**config.mk**
```make
export PLATFORM = asap7
export DESIGN_NAME = complex_row_accum_scheduler
export DESIGN_NICKNAME = d
export VERILOG_FILES = /design/src/rtl/complex_row_accum_scheduler.sv
export SDC_FILE = /design/constraint.sdc
export NUM_CORES = 1
export LEC_CHECK = 0
export ABC_AREA = 1
export CORE_AREA = 1.5 1.5 39.3 39.5
export CORNER = BC
export DETAILED_ROUTE_END_ITERATION = 8
export DIE_AREA = 0 0 40.8 41
export DONT_BUFFER_PORTS = 1
export GPL_ROUTABILITY_DRIVEN = 0
export PLACE_DENSITY = 0.3
export RECOVER_POWER = 25
export SKIP_CTS_REPAIR_TIMING = 1
export SYNTH_ARGS = -nofsm -noshare
export SYNTH_HDL_FRONTEND = slang
export SYNTH_SLANG_ARGS = --single-unit
```
**constraint.sdc**
```tcl
# times in ps, capacitances in fF
create_clock -name clk -period 320 [get_ports clk]
set_input_delay 48 -clock clk [delete_from_list [all_inputs] [get_ports clk]]
set_output_delay 48 -clock clk [all_outputs]
set_load 0.5 [all_outputs]
```
**src/rtl/complex_row_accum_scheduler.sv**
```systemverilog
// Row accumulation scheduler: streams a row of chunks from memory into an
// external adder-tree datapath and returns the accumulated sum per command.
module complex_row_accum_scheduler #(
  parameter int element_width = 64,
  parameter int NI            = 8,
  parameter int AW            = 10,
  parameter int CW            = 8,
  parameter int LAT           = 12
) (
  input  logic                        clk,
  input  logic                        rst,
  input  logic                        cmd_valid,
  output logic                        cmd_ready,
  input  logic [AW-1:0]               cmd_base,
  input  logic [CW-1:0]               cmd_chunks,
  output logic                        mem_rd_en,
  output logic [AW-1:0]               mem_addr,
  input  logic [NI*element_width-1:0] mem_rd_data,
  output logic [NI*element_width-1:0] dp_row_input,
  output logic                        dp_valid_in,
  output logic                        dp_start,
  input  logic [element_width-1:0]    dp_sum,
  output logic                        res_valid,
  input  logic                        res_ready,
  output logic [element_width-1:0]    res_data,
  output logic                        busy
);

  typedef enum logic [1:0] {
    IDLE  = 2'd0,
    ISSUE = 2'd1,
    DRAIN = 2'd2,
    HOLD  = 2'd3
  } state_t;

  state_t                     state_q;
  logic [CW-1:0]              k_q;
  logic [CW-1:0]              chunks_q;
  logic [AW-1:0]              base_q;
  logic [AW-1:0]              mem_addr_q;
  logic                       mem_rd_en_q;
  logic                       dp_valid_q;
  logic                       dp_last_q;
  logic                       dp_start_q;
  logic                       res_valid_q;
  logic [element_width-1:0]   res_data_q;
  logic                       busy_q;
  logic [LAT-1:0]             sr_valid_q;
  logic [LAT-1:0]             sr_last_q;
  logic                       rd_last_s;
  logic                       tag_out_s;

  // k indexes the read currently on the memory bus, so equality marks the final chunk
  assign rd_last_s = (state_q == ISSUE) && (k_q == (chunks_q - CW'(1)));
  assign tag_out_s = sr_valid_q[LAT-1] & sr_last_q[LAT-1];

  assign cmd_ready    = ~busy_q;
  assign mem_rd_en    = mem_rd_en_q;
  assign mem_addr     = mem_addr_q;
  assign dp_row_input = mem_rd_data;
  assign dp_valid_in  = dp_valid_q;
  assign dp_start     = dp_start_q;
  assign res_valid    = res_valid_q;
  assign res_data     = res_data_q;
  assign busy         = busy_q;

  // Control FSM with registered memory, datapath-enable and result outputs
  always_ff @(posedge clk or posedge rst) begin
    if (rst) begin
      state_q     <= IDLE;
      k_q         <= '0;
      chunks_q    <= '0;
      base_q      <= '0;
      mem_addr_q  <= '0;
      mem_rd_en_q <= 1'b0;
      dp_start_q  <= 1'b0;
      res_valid_q <= 1'b0;
      res_data_q  <= '0;
      busy_q      <= 1'b0;
    end else begin
      case (state_q)
        IDLE: begin
          if (cmd_valid) begin
            busy_q <= 1'b1;
            if (cmd_chunks == '0) begin
              res_valid_q <= 1'b1;
              res_data_q  <= '0;
              state_q     <= HOLD;
            end else begin
              base_q      <= cmd_base;
              chunks_q    <= cmd_chunks;
              k_q         <= '0;
              mem_addr_q  <= cmd_base;
              mem_rd_en_q <= 1'b1;
              dp_start_q  <= 1'b1;
              state_q     <= ISSUE;
            end
          end else begin
            busy_q <= 1'b0;
          end
        end
        ISSUE: begin
          if (rd_last_s) begin
            mem_rd_en_q <= 1'b0;
            state_q     <= DRAIN;
          end else begin
            k_q        <= k_q + CW'(1);
            mem_addr_q <= base_q + AW'(k_q + CW'(1));
          end
        end
        DRAIN: begin
          if (tag_out_s) begin
            res_data_q  <= dp_sum;
            res_valid_q <= 1'b1;
            dp_start_q  <= 1'b0;
            state_q     <= HOLD;
          end else begin
            state_q <= DRAIN;
          end
        end
        HOLD: begin
          if (res_ready) begin
            res_valid_q <= 1'b0;
            busy_q      <= 1'b0;
            state_q     <= IDLE;
          end else begin
            state_q <= HOLD;
          end
        end
        default: begin
          state_q     <= IDLE;
          mem_rd_en_q <= 1'b0;
          dp_start_q  <= 1'b0;
          res_valid_q <= 1'b0;
          busy_q      <= 1'b0;
        end
      endcase
    end
  end

  // Valid/last tags follow each chunk through the datapath latency
  always_ff @(posedge clk or posedge rst) begin
    if (rst) begin
      dp_valid_q <= 1'b0;
      dp_last_q  <= 1'b0;
      sr_valid_q <= '0;
      sr_last_q  <= '0;
    end else begin
      dp_valid_q <= mem_rd_en_q;
      dp_last_q  <= rd_last_s;
      sr_valid_q <= (sr_valid_q << 1) | LAT'(dp_valid_q);
      sr_last_q  <= (sr_last_q << 1) | LAT'(dp_last_q);
    end
  end

endmodule

```
==> impl_results.md, run 1 <==
* Layout Cells excl Fill at 1315
* Total CTS buffers at 17
* # port buffers at 0
* DR vias at 8178
* Core region area at 1427 um^2
* HP Class: in -> reg
* Slew Limit Headroom at 0.2859
* Synth top area share at 0.3723
* CTS clk-pin slew, worst paths at 10 ps
* Layout cell share with drive strength beyond 1 at 0.2635
* Comb pwr share at 0.446
* Sum Neg Setup Slack at 0 ps
* Synth area leader: DFFASRHQNx1
* Iteration-0 DRC Markers at 106
* Critical path's largest stage delay at 61 ps
* Post-synth top cells: BUFx2 (541), INVx1 (135), DFFASRHQNx1 (132)
* Row count at 140
* Power Total at 0.003572 W
* Routed Antenna Nets at 0
* Largest net degree at the start of global routing at 65
* Final Hold Fails at 0
* Mean post-synth cell area at 0.1126 um^2
* Cells after DPL at 1143
* Maximum vdd drop at 8.402 mV
* Most frequent cell after synthesis: BUFx2
* IO Pins at 1190
* NumNets Final at 1550
* Clk_skew at 5.227 ps
* Slew @ Worst Pin at 228.5 ps
* Crit path capture type: flop
* Cells along the critical path: AND2x2 -> INVx1 -> NOR2x1 -> BUFx3 -> AND2x2 -> BUFx3 -> NOR2x1 -> AO21x1 -> BUFx2
* Util after Layout at 0.09026
* WS Path Type: reg -> reg
* Die Y at 41 um
* Top FF cell, synth: DFFASRHQNx1
* Async set or reset register ratio after synthesis at 1.000
* Antenna cells at 0
* FF+latch count, synth at 132
* Max Freq at 3664 MHz
* Max-Cap Viols at 0
* Wire per inst at 3.740 um
* Yosys Warn Count at 1
* Mapped Cells at 1194
* Pint at 0.002124 W
* Final period util at 0.8529
* Netlist cell types at 32
* Crit path max fanout at 12
* Sequential-to-total area share from yosys stat at 0.3723
* CTS sink cnt at 132
* CTS tree: done
* Cell area after layout at 128.8 um^2
* Max clock buf depth at 2
* DP Area at 111.5 um^2
* Synth area leaders: DFFASRHQNx1 (37%), BUFx2 (29%), AO21x1 (6.2%)
* DR pass1 iterations at 2
* H-tree depth at 4
* Cell Area, Synth at 134.4 um^2
* P_leak at 60.56 nW
* Worst-Skew Late Latency at 63 ps
* Total congestion overflow at 0
* Final setup viols at 0
* Vias/cell at 6.219
* Initial Util at 0.09421
* Outcome: finished clean
* Area delta synth->final at -4.187%
* Clock power share at 0.245
* Tmin final at 272.9 ps
* Chip width at 40.80 um
* Psw at 0.001448 W
* Pwr/cell area at 27730 nW/um^2
* Vias in the first global route at 6708
* Req. time, crit path at 366 ps
* Fin. max-slew vios at 0
* RSZ-0062 raised after global routing: false
* First-pass GRT wire length at 6087 um
* Slowest cell on crit path: DFFASRHQNx1
* Sw Ratio at 0.4053
* DRC viols at 0
* All-Layer GR Usage at 0.03323
* Clock root cell: BUFx8
* Routed WL at 4918 um
* Die area at 1673 um^2
* Startpoint types: flop
* Dpl hpwl at 3866 um
* Reg power frac at 0.309
* Worst EP arrival at 319 ps
final cells by class:
type | instances | area, um^2
clock buffers | 19 | 5.657
clock inverters | 13 | 1.604
fillers | 5327 | 1298
inverters | 135 | 5.919
multi-input cells | 374 | 37.62
flip-flops and latches | 132 | 50.04
well taps | 351 | 10.24
tie cells | 132 | 5.774
repair buffers | 159 | 11.94
power groups by stage:
stage	registers (W)	logic (W)	clock network, W
3_3_place_gp	0.00112	0.00156	0
6_report	0.00110	0.00159	0.000875
3_5_place_dp	0.00112	0.00156	0
5_1_grt	0.00112	0.00172	0.000927
4_1_cts	0.00111	0.00156	0.000907
2_1_floorplan	0.00107	0.00151	0
cells in the final DEF (no fill, tap or decap), types with 7 or more instances in the layout:
master / instances
AOI21x1: 9
OA21x2: 7
BUFx16f: 16
BUFx3: 14
OAI21x1: 32
AO21x1: 96
TIEHIx1: 132
NAND2x2: 9
DFFASRHQNx1: 132
NOR2x1: 37
XOR2x2: 17
AND2x2: 14
BUFx2: 143
NAND2x1: 49
AND3x1: 75
INVx1: 134
stage by stage:
stage	hold slack [ps]	worst slack, ps
2_1_floorplan	30.83	26.14
3_3_place_gp	31.03	59.64
3_5_place_dp	31.30	55.71
4_1_cts	-22.74	53.73
5_1_grt	0.05309	36.73
6_report	5.550	47.06
kinds of logic after synthesis:
| group | after synthesis | synth area share |
|---|---|---|
| buffers and inverters | 687 | 0.3484 |
| and+or+nand+nor | 201 | 0.1411 |
| AOI/OAI and AO/OA | 147 | 0.1063 |
| DFF | 132 | 0.3723 |
| xor gates and xnor gates | 25 | 0.03005 |
| adders and majority gates | 1 | 0.001519 |
| other | 1 | 0.0003254 |
sequential cells by signal, indices dropped and copies added, names as in the netlist:
name	cells
mem_addr	10
state_q	2
sr_valid_q	12
busy	1
k_q	8
dp_last_q	1
dp_start	1
base_q	10
res_data	64
chunks_q	8
dp_valid_in	1
mem_rd_en	1
res_valid	1
sr_last_q	12
critical path: cells and delay by family, from the launching register on:
family,cells,cell delay [ps]
AO/OA/AOI/OAI,1,13
buffers and inverters,4,75
flip-flops,1,61
AND/OR/NAND/NOR,4,91
metal layers:
layer	up-vias	GRT usage	wire, um
M7	-	0.0006977	13
M2	3954	0.04813	1376
M4	698	0.03611	877
M6	16	0.03627	520
M3	529	0.04225	1557
M1	2519	-	-
M5	462	0.02238	571
worst paths after layout:
check / start / endpoint / slack (ps) / depth (start not counted)
max: state_q[1]$_DFFE_PP0P_ / base_q[5]$_DFFE_PP0P_ / 47 / 9
min: dp_sum[7] / res_data[7]$_DFFE_PP0P_ / 6 / 3
max reg2reg: state_q[1]$_DFFE_PP0P_ / base_q[5]$_DFFE_PP0P_ / 47 / 9
min reg2reg: sr_last_q[8]$_DFF_PP0_ / sr_last_q[9]$_DFF_PP0_ / 28 / 1
max in group asynchronous: rst / dp_valid_in$_DFF_PP0_ / 127 / 4
min in group asynchronous: rst / res_data[7]$_DFFE_PP0P_ / 48 / 3
(Power assumes the default switching activity.)
==> run 2, diff against run 1 <==
- ABC_AREA: 1 -> unset
- CORE_AREA: 1.5 1.5 39.3 39.5 -> 1.5 1.5 39.6 39.8
- CTS_BUF_LIST: unset -> BUFx8_ASAP7_75t_R
- DIE_AREA: 0 0 40.8 41 -> 0 0 41.1 41.3
==> run 2 against run 1 <==
  * The run now ends with capacitance limit, slew limit unresolved
  * Via count is 5.4% lower
  * Register-to-register slack worse by 9.8 ps
  * Worst hold slack better by 1.5 ps
  * Largest power group unchanged
  * Sequential share of layout area is 3.6 points higher
==> impl_results.md, run 2 <==
* RSZ-0062 raised after global routing: false
* Outcome: complete, but fails checks
* DR pass1 iterations at 3
* Util after Layout at 0.08127
* Vias in the first global route at 6474
* Synth area leader: DFFASRHQNx1
* Post-synthesis simple-gate area fraction at 0.1121
* Min-Delay Startpoint: cmd_chunks[6]
* All-Layer GR Usage at 0.02974
* Final period util at 0.8835
* CTS clk-pin slew, worst paths at 15 ps
* Max clock buf depth at 2
* Synth top area share at 0.3883
* Clock root cell: BUFx8
* DR vias at 7734
* Chip width at 41.10 um
* Die area at 1697 um^2
* Dpl hpwl at 3441 um
* CTS sink cnt at 132
* RR Startpoint: chunks_q[1]$_DFFE_PP0P_
* Row count at 141
* NumNets Final at 1440
* M2 wire length at 1262 um
* Psw at 0.0009448 W
* Wire per inst at 3.649 um
* Layout cell share with drive strength beyond 1 at 0.2693
* Sum Neg Setup Slack at 0 ps
* Xor/xnor share of the synthesized area at 0.02998
* Cell Area, Synth at 128.9 um^2
* Tmin final at 282.7 ps
* Crit-path leading delay family: compound AO/OA/AOI/OAI gates
* Post-synth top cells: BUFx2 (542), DFFASRHQNx1 (132), INVx1 (119)
* Routed WL at 4404 um
* Power Total at 0.002406 W
* Reg power frac at 0.349
* Startpoint types: flop
* Most frequent cell after synthesis: BUFx2
* Worst EP arrival at 331 ps
* Critical path's largest stage delay at 62 ps
* Worst Reg-to-Reg Cells at 7
* M4 wire length at 843 um
* Netlist cell types at 39
* Comb pwr share at 0.418
* Final setup viols at 0
* Antenna cells at 0
* Cells along the critical path: AND4x1 -> XNOR2x2 -> OA211x2 -> AO221x1 -> OA21x2 -> OA211x2 -> AO21x1
* Most frequent cells in the layout: DFFASRHQNx1 (132), TIEHIx1 (132), INVx1 (121)
* Core region area at 1449 um^2
* Mean post-synth cell area at 0.1140 um^2
* Initial Util at 0.08891
* Sequential-to-total area share from yosys stat at 0.3883
* Critical path origin: chunks_q[1]$_DFFE_PP0P_
* Adder-Cell Fraction of Synth Area at 0.005657
* Synth area leaders: DFFASRHQNx1 (39%), BUFx2 (31%), AO21x1 (6.1%)
* WS Path Type: reg -> reg
* Req. time, crit path at 369 ps
* Slowest cell on crit path: DFFASRHQNx1
* DRC viols at 0
* Min Hold Slack at 7.090 ps
* CTS tree: done
* Die Y at 41.30 um
* Fillers at 5399
* Crit. path cell count at 7
* Hold path depth at 2
* H-tree depth at 4
* M3 WL at 1401 um
* Sw Ratio at 0.3926
* Pint at 0.001462 W
* Most used cell, CP: OA211x2
* Routed Antenna Nets at 0
* P_leak at 52.54 nW
* Compound-Gate Fraction of Synth Area at 0.1118
* Crit path capture type: flop
* Max Freq at 3537 MHz
* Vias/cell at 6.408
* First-pass GRT wire length at 5605 um
* Clock power share at 0.233
* Final Hold Fails at 0
* Crit path max fanout at 16
* Total congestion overflow at 0
* Slew Limit Headroom at -0.05995
* FF+latch count, synth at 132
* # port buffers at 0
* Max FFs per register at 64
* IO Pins at 1190
* Maximum vdd drop at 4.945 mV
* Top FF cell, synth: DFFASRHQNx1
* Fin. max-slew vios at 46
* Pwr/cell area at 20430 nW/um^2
* Worst-Skew Late Latency at 56 ps
* Clk_skew at 7.281 ps
* Async set or reset register ratio after synthesis at 1.000
* Max-Cap Viols at 1
* Yosys Warn Count at 1
* Main combinational cell family by area after synthesis: buffers and inverters
* Mapped Cells at 1130
* Slew @ Worst Pin at 339.2 ps
* Area delta synth->final at -8.588%
* Max Used Layer: M7
* Failing checks: capacitance limit, slew limit
* Total CTS buffers at 17
* Iteration-0 DRC Markers at 149
* Worst path bufs/invs at 0
* Largest net degree at the start of global routing at 64
* HP Class: in -> reg
[run 2: logic make-up after synthesis]
kind of cell	after synthesis
buf+inv	666
simple gates	157
compound gates	145
flops	132
xor+xnor	24
fa+ha+maj	5
other cells	1
[run 2: power by group through the flow]
stage                     sequential, W  clock [W]  combinational [W]
final                          0.000840   0.000560            0.00101
after global routing           0.000854   0.000607            0.00107
after CTS                      0.000846   0.000584           0.000999
after detailed placement       0.000858          0           0.000994
after global placement         0.000858          0           0.000994
after floorplan                0.000826          0           0.000995
[run 2: layout make-up]
type	count	area [um^2]	area share
Sequential cell	132	50.04	0.4248
Tap cell	353	10.29	0.08739
Clock buffer	17	2.974	0.02525
Inverter	119	5.205	0.04419
Timing Repair Buffer	108	8.354	0.07092
Multi-Input combinational cell	331	33.45	0.2839
Tie cell	132	5.774	0.04902
Clock inverter	15	1.706	0.01448
[run 2: path summary, 6_finish.rpt]
path / endpoint / slack (ps)
setup / recovery: mem_addr[6]$_DFFE_PP0P_ / 37
hold / removal: chunks_q[6]$_DFFE_PP0P_ / 7
hold reg to reg: sr_last_q[6]$_DFF_PP0_ / 28
setup reg to reg: mem_addr[6]$_DFFE_PP0P_ / 37
min in group asynchronous: mem_addr[4]$_DFFE_PP0P_ / 65
max in group asynchronous: res_data[60]$_DFFE_PP0P_ / 109
[run 2: worst register-to-register path: stages (launching register included)]
cell	delay, ps
DFFASRHQNx1	62
AND4x1	37
XNOR2x2	27
OA211x2	23
AO221x1	27
OA21x2	36
OA211x2	47
AO21x1	17
[run 2: through the flow]
stage	setup WS (ps)	cell area [um^2]	instances
final	37.28	117.8	1207
after global placement	38.47	107.0	1088
after global routing	28.67	117.8	1207
after detailed placement	34.69	107.0	1088
after CTS	31.76	111.7	1120
after floorplan	26.14	134.6	1261
[run 2: routing by layer]
metal	up-vias	global-route usage
M7	-	0.002706
M4	724	0.03445
M3	563	0.03853
M6	38	0.02678
M2	3707	0.04420
M1	2304	-
M5	398	0.01773
==> run 3, diff against run 2 <==
- CORE_AREA: 1.5 1.5 39.6 39.8 -> 1.5 1.5 39.4 39.6
- DIE_AREA: 0 0 41.1 41.3 -> 0 0 40.9 41.1
==> run 3 against run 2 <==
  * The run now ends clean
  * Flip-flop and latch count stayed put
  * Utilization is 0.13 points higher
  * Clock power hardly changed
  * Largest power group unchanged
==> impl_results.md, run 3 (synthesis results as in run 2) <==
* Outcome: finished clean
* Startpoint types: flop
* NumNets Final at 1446
* Max Freq at 3644 MHz
* Antenna cells at 0
* Max FFs per register at 64
* Area delta synth->final at -8.350%
* Critical path origin: chunks_q[1]$_DFFE_PP0P_
* Internal reg-to-reg setup slack at 46 ps
* All-Layer GR Usage at 0.02875
* CTS clk-pin slew, worst paths at 14 ps
* Layout cell share with drive strength beyond 1 at 0.2744
* WS Path Type: reg -> reg
* Routed Antenna Nets at 0
* Die Y at 41.10 um
* CTS sink cnt at 132
* Wire per inst at 3.490 um
* Crit path max fanout at 16
* Hold path depth at 2
* Req. time, crit path at 368 ps
* Vias in the first global route at 6566
* Worst-Skew Late Latency at 56 ps
* Final Hold Fails at 0
* Fin. max-slew vios at 0
* Worst Reg-to-Reg Cells at 7
* Largest net degree at the start of global routing at 61
* Chip width at 40.90 um
* Min Hold Slack at 7.838 ps
* Die area at 1681 um^2
* Max-Cap Viols at 0
* Iteration-0 DRC Markers at 140
* Maximum vdd drop at 4.939 mV
* Total congestion overflow at 0
* Max clock buf depth at 2
* Dpl hpwl at 3268 um
* Clk_skew at 4.718 ps
* RR Startpoint: chunks_q[1]$_DFFE_PP0P_
* Slew Limit Headroom at 0.3762
* Clock root cell: BUFx8
* H-tree depth at 4
* HP Class: in -> reg
* R2r endpoint: mem_addr[7]$_DFFE_PP0P_
* DR vias at 7760
* Core region area at 1431 um^2
* Final period util at 0.8576
* CTS tree: done
* Slew @ Worst Pin at 199.6 ps
* Sum Neg Setup Slack at 0 ps
* DRC viols at 0
* IO Pins at 1190
* First-pass GRT wire length at 5347 um
* Initial Util at 0.09006
* Routed WL at 4226 um
* M2 wire length at 1308 um
* Total CTS buffers at 17
* Final setup viols at 0
* Vias/cell at 6.408
* Worst Setup EP: mem_addr[7]$_DFFE_PP0P_
* DR pass1 iterations at 3
* M3 WL at 1371 um
* M4 wire length at 815 um
* Pwr/cell area at 20410 nW/um^2
* Most frequent cells in the layout: DFFASRHQNx1 (132), TIEHIx1 (132), INVx1 (121)
* Row count at 140
* Util after Layout at 0.08254
* # port buffers at 0
* Tmin final at 274.4 ps
* Crit path capture type: flop
* P_leak at 52.88 nW
* Worst EP arrival at 322 ps
* RSZ-0062 raised after global routing: false
run 3: changes by cell type in the layout (fill, tap and decap cells not counted), sizes merged:
cell	change
BUF	+6
run 3: power breakdown:
| part | total [W] | leakage, nW | switching (W) | internal (W) |
|---|---|---|---|---|
| combinational | 0.00102 | 34.7 | 0.000542 | 0.000476 |
| clock | 0.000557 | 3.53 | 0.000288 | 0.000269 |
| sequential | 0.000836 | 14.6 | 0.000114 | 0.000722 |
run 3: cell type report:
| class | count | area, um^2 |
|---|---|---|
| Fill cell | 5275 | 1313 |
| Sequential cell | 132 | 50.04 |
| Multi-Input combinational cell | 331 | 33.45 |
| Tap cell | 351 | 10.24 |
| Timing Repair Buffer | 114 | 8.733 |
| Tie cell | 132 | 5.774 |
| Inverter | 119 | 5.205 |
| Clock buffer | 17 | 2.974 |
| Clock inverter | 15 | 1.691 |
run 3: per-stage QoR:
step | power (W) | std cells | setup WS, ps | area [um^2]
finish | 0.002411 | 1211 | 45.56 | 118.1
CTS | 0.002428 | 1116 | 42.49 | 111.2
floorplan | 0.001821 | 1261 | 26.14 | 134.6
detailed placement | 0.001848 | 1084 | 39.29 | 106.6
global placement | 0.001849 | 1084 | 42.97 | 106.6
global route | 0.002548 | 1211 | 37.34 | 118.1
run 3: critical path: stages, from the launching register on:
cell and delay, ps:
DFFASRHQNx1 61, AND4x1 35, XNOR2x2 27, OA211x2 22, AO221x1 27, OA21x2 36
OA211x2 40, AO21x1 16
run 3: layer usage:
layer / GRT usage / share of wire
M2: 0.04533 / 0.31
M3: 0.03795 / 0.32
M4: 0.03310 / 0.19
M5: 0.01804 / 0.10
M6: 0.02215 / 0.071
M7: 0 / 0
run 3: worst min-delay path by stage:
stage,startpoint,end,slack [ps]
final,cmd_base[4],base_q[4]$_DFFE_PP0P_,8
after global routing,cmd_base[4],base_q[4]$_DFFE_PP0P_,-0.02
after CTS,rst,res_data[32]$_DFFE_PP0P_,-14
after detailed placement,sr_last_q[2]$_DFF_PP0_,sr_last_q[3]$_DFF_PP0_,31
after global placement,sr_last_q[2]$_DFF_PP0_,sr_last_q[3]$_DFF_PP0_,31
after floorplan,dp_last_q$_DFF_PP0_,sr_last_q[0]$_DFF_PP0_,31
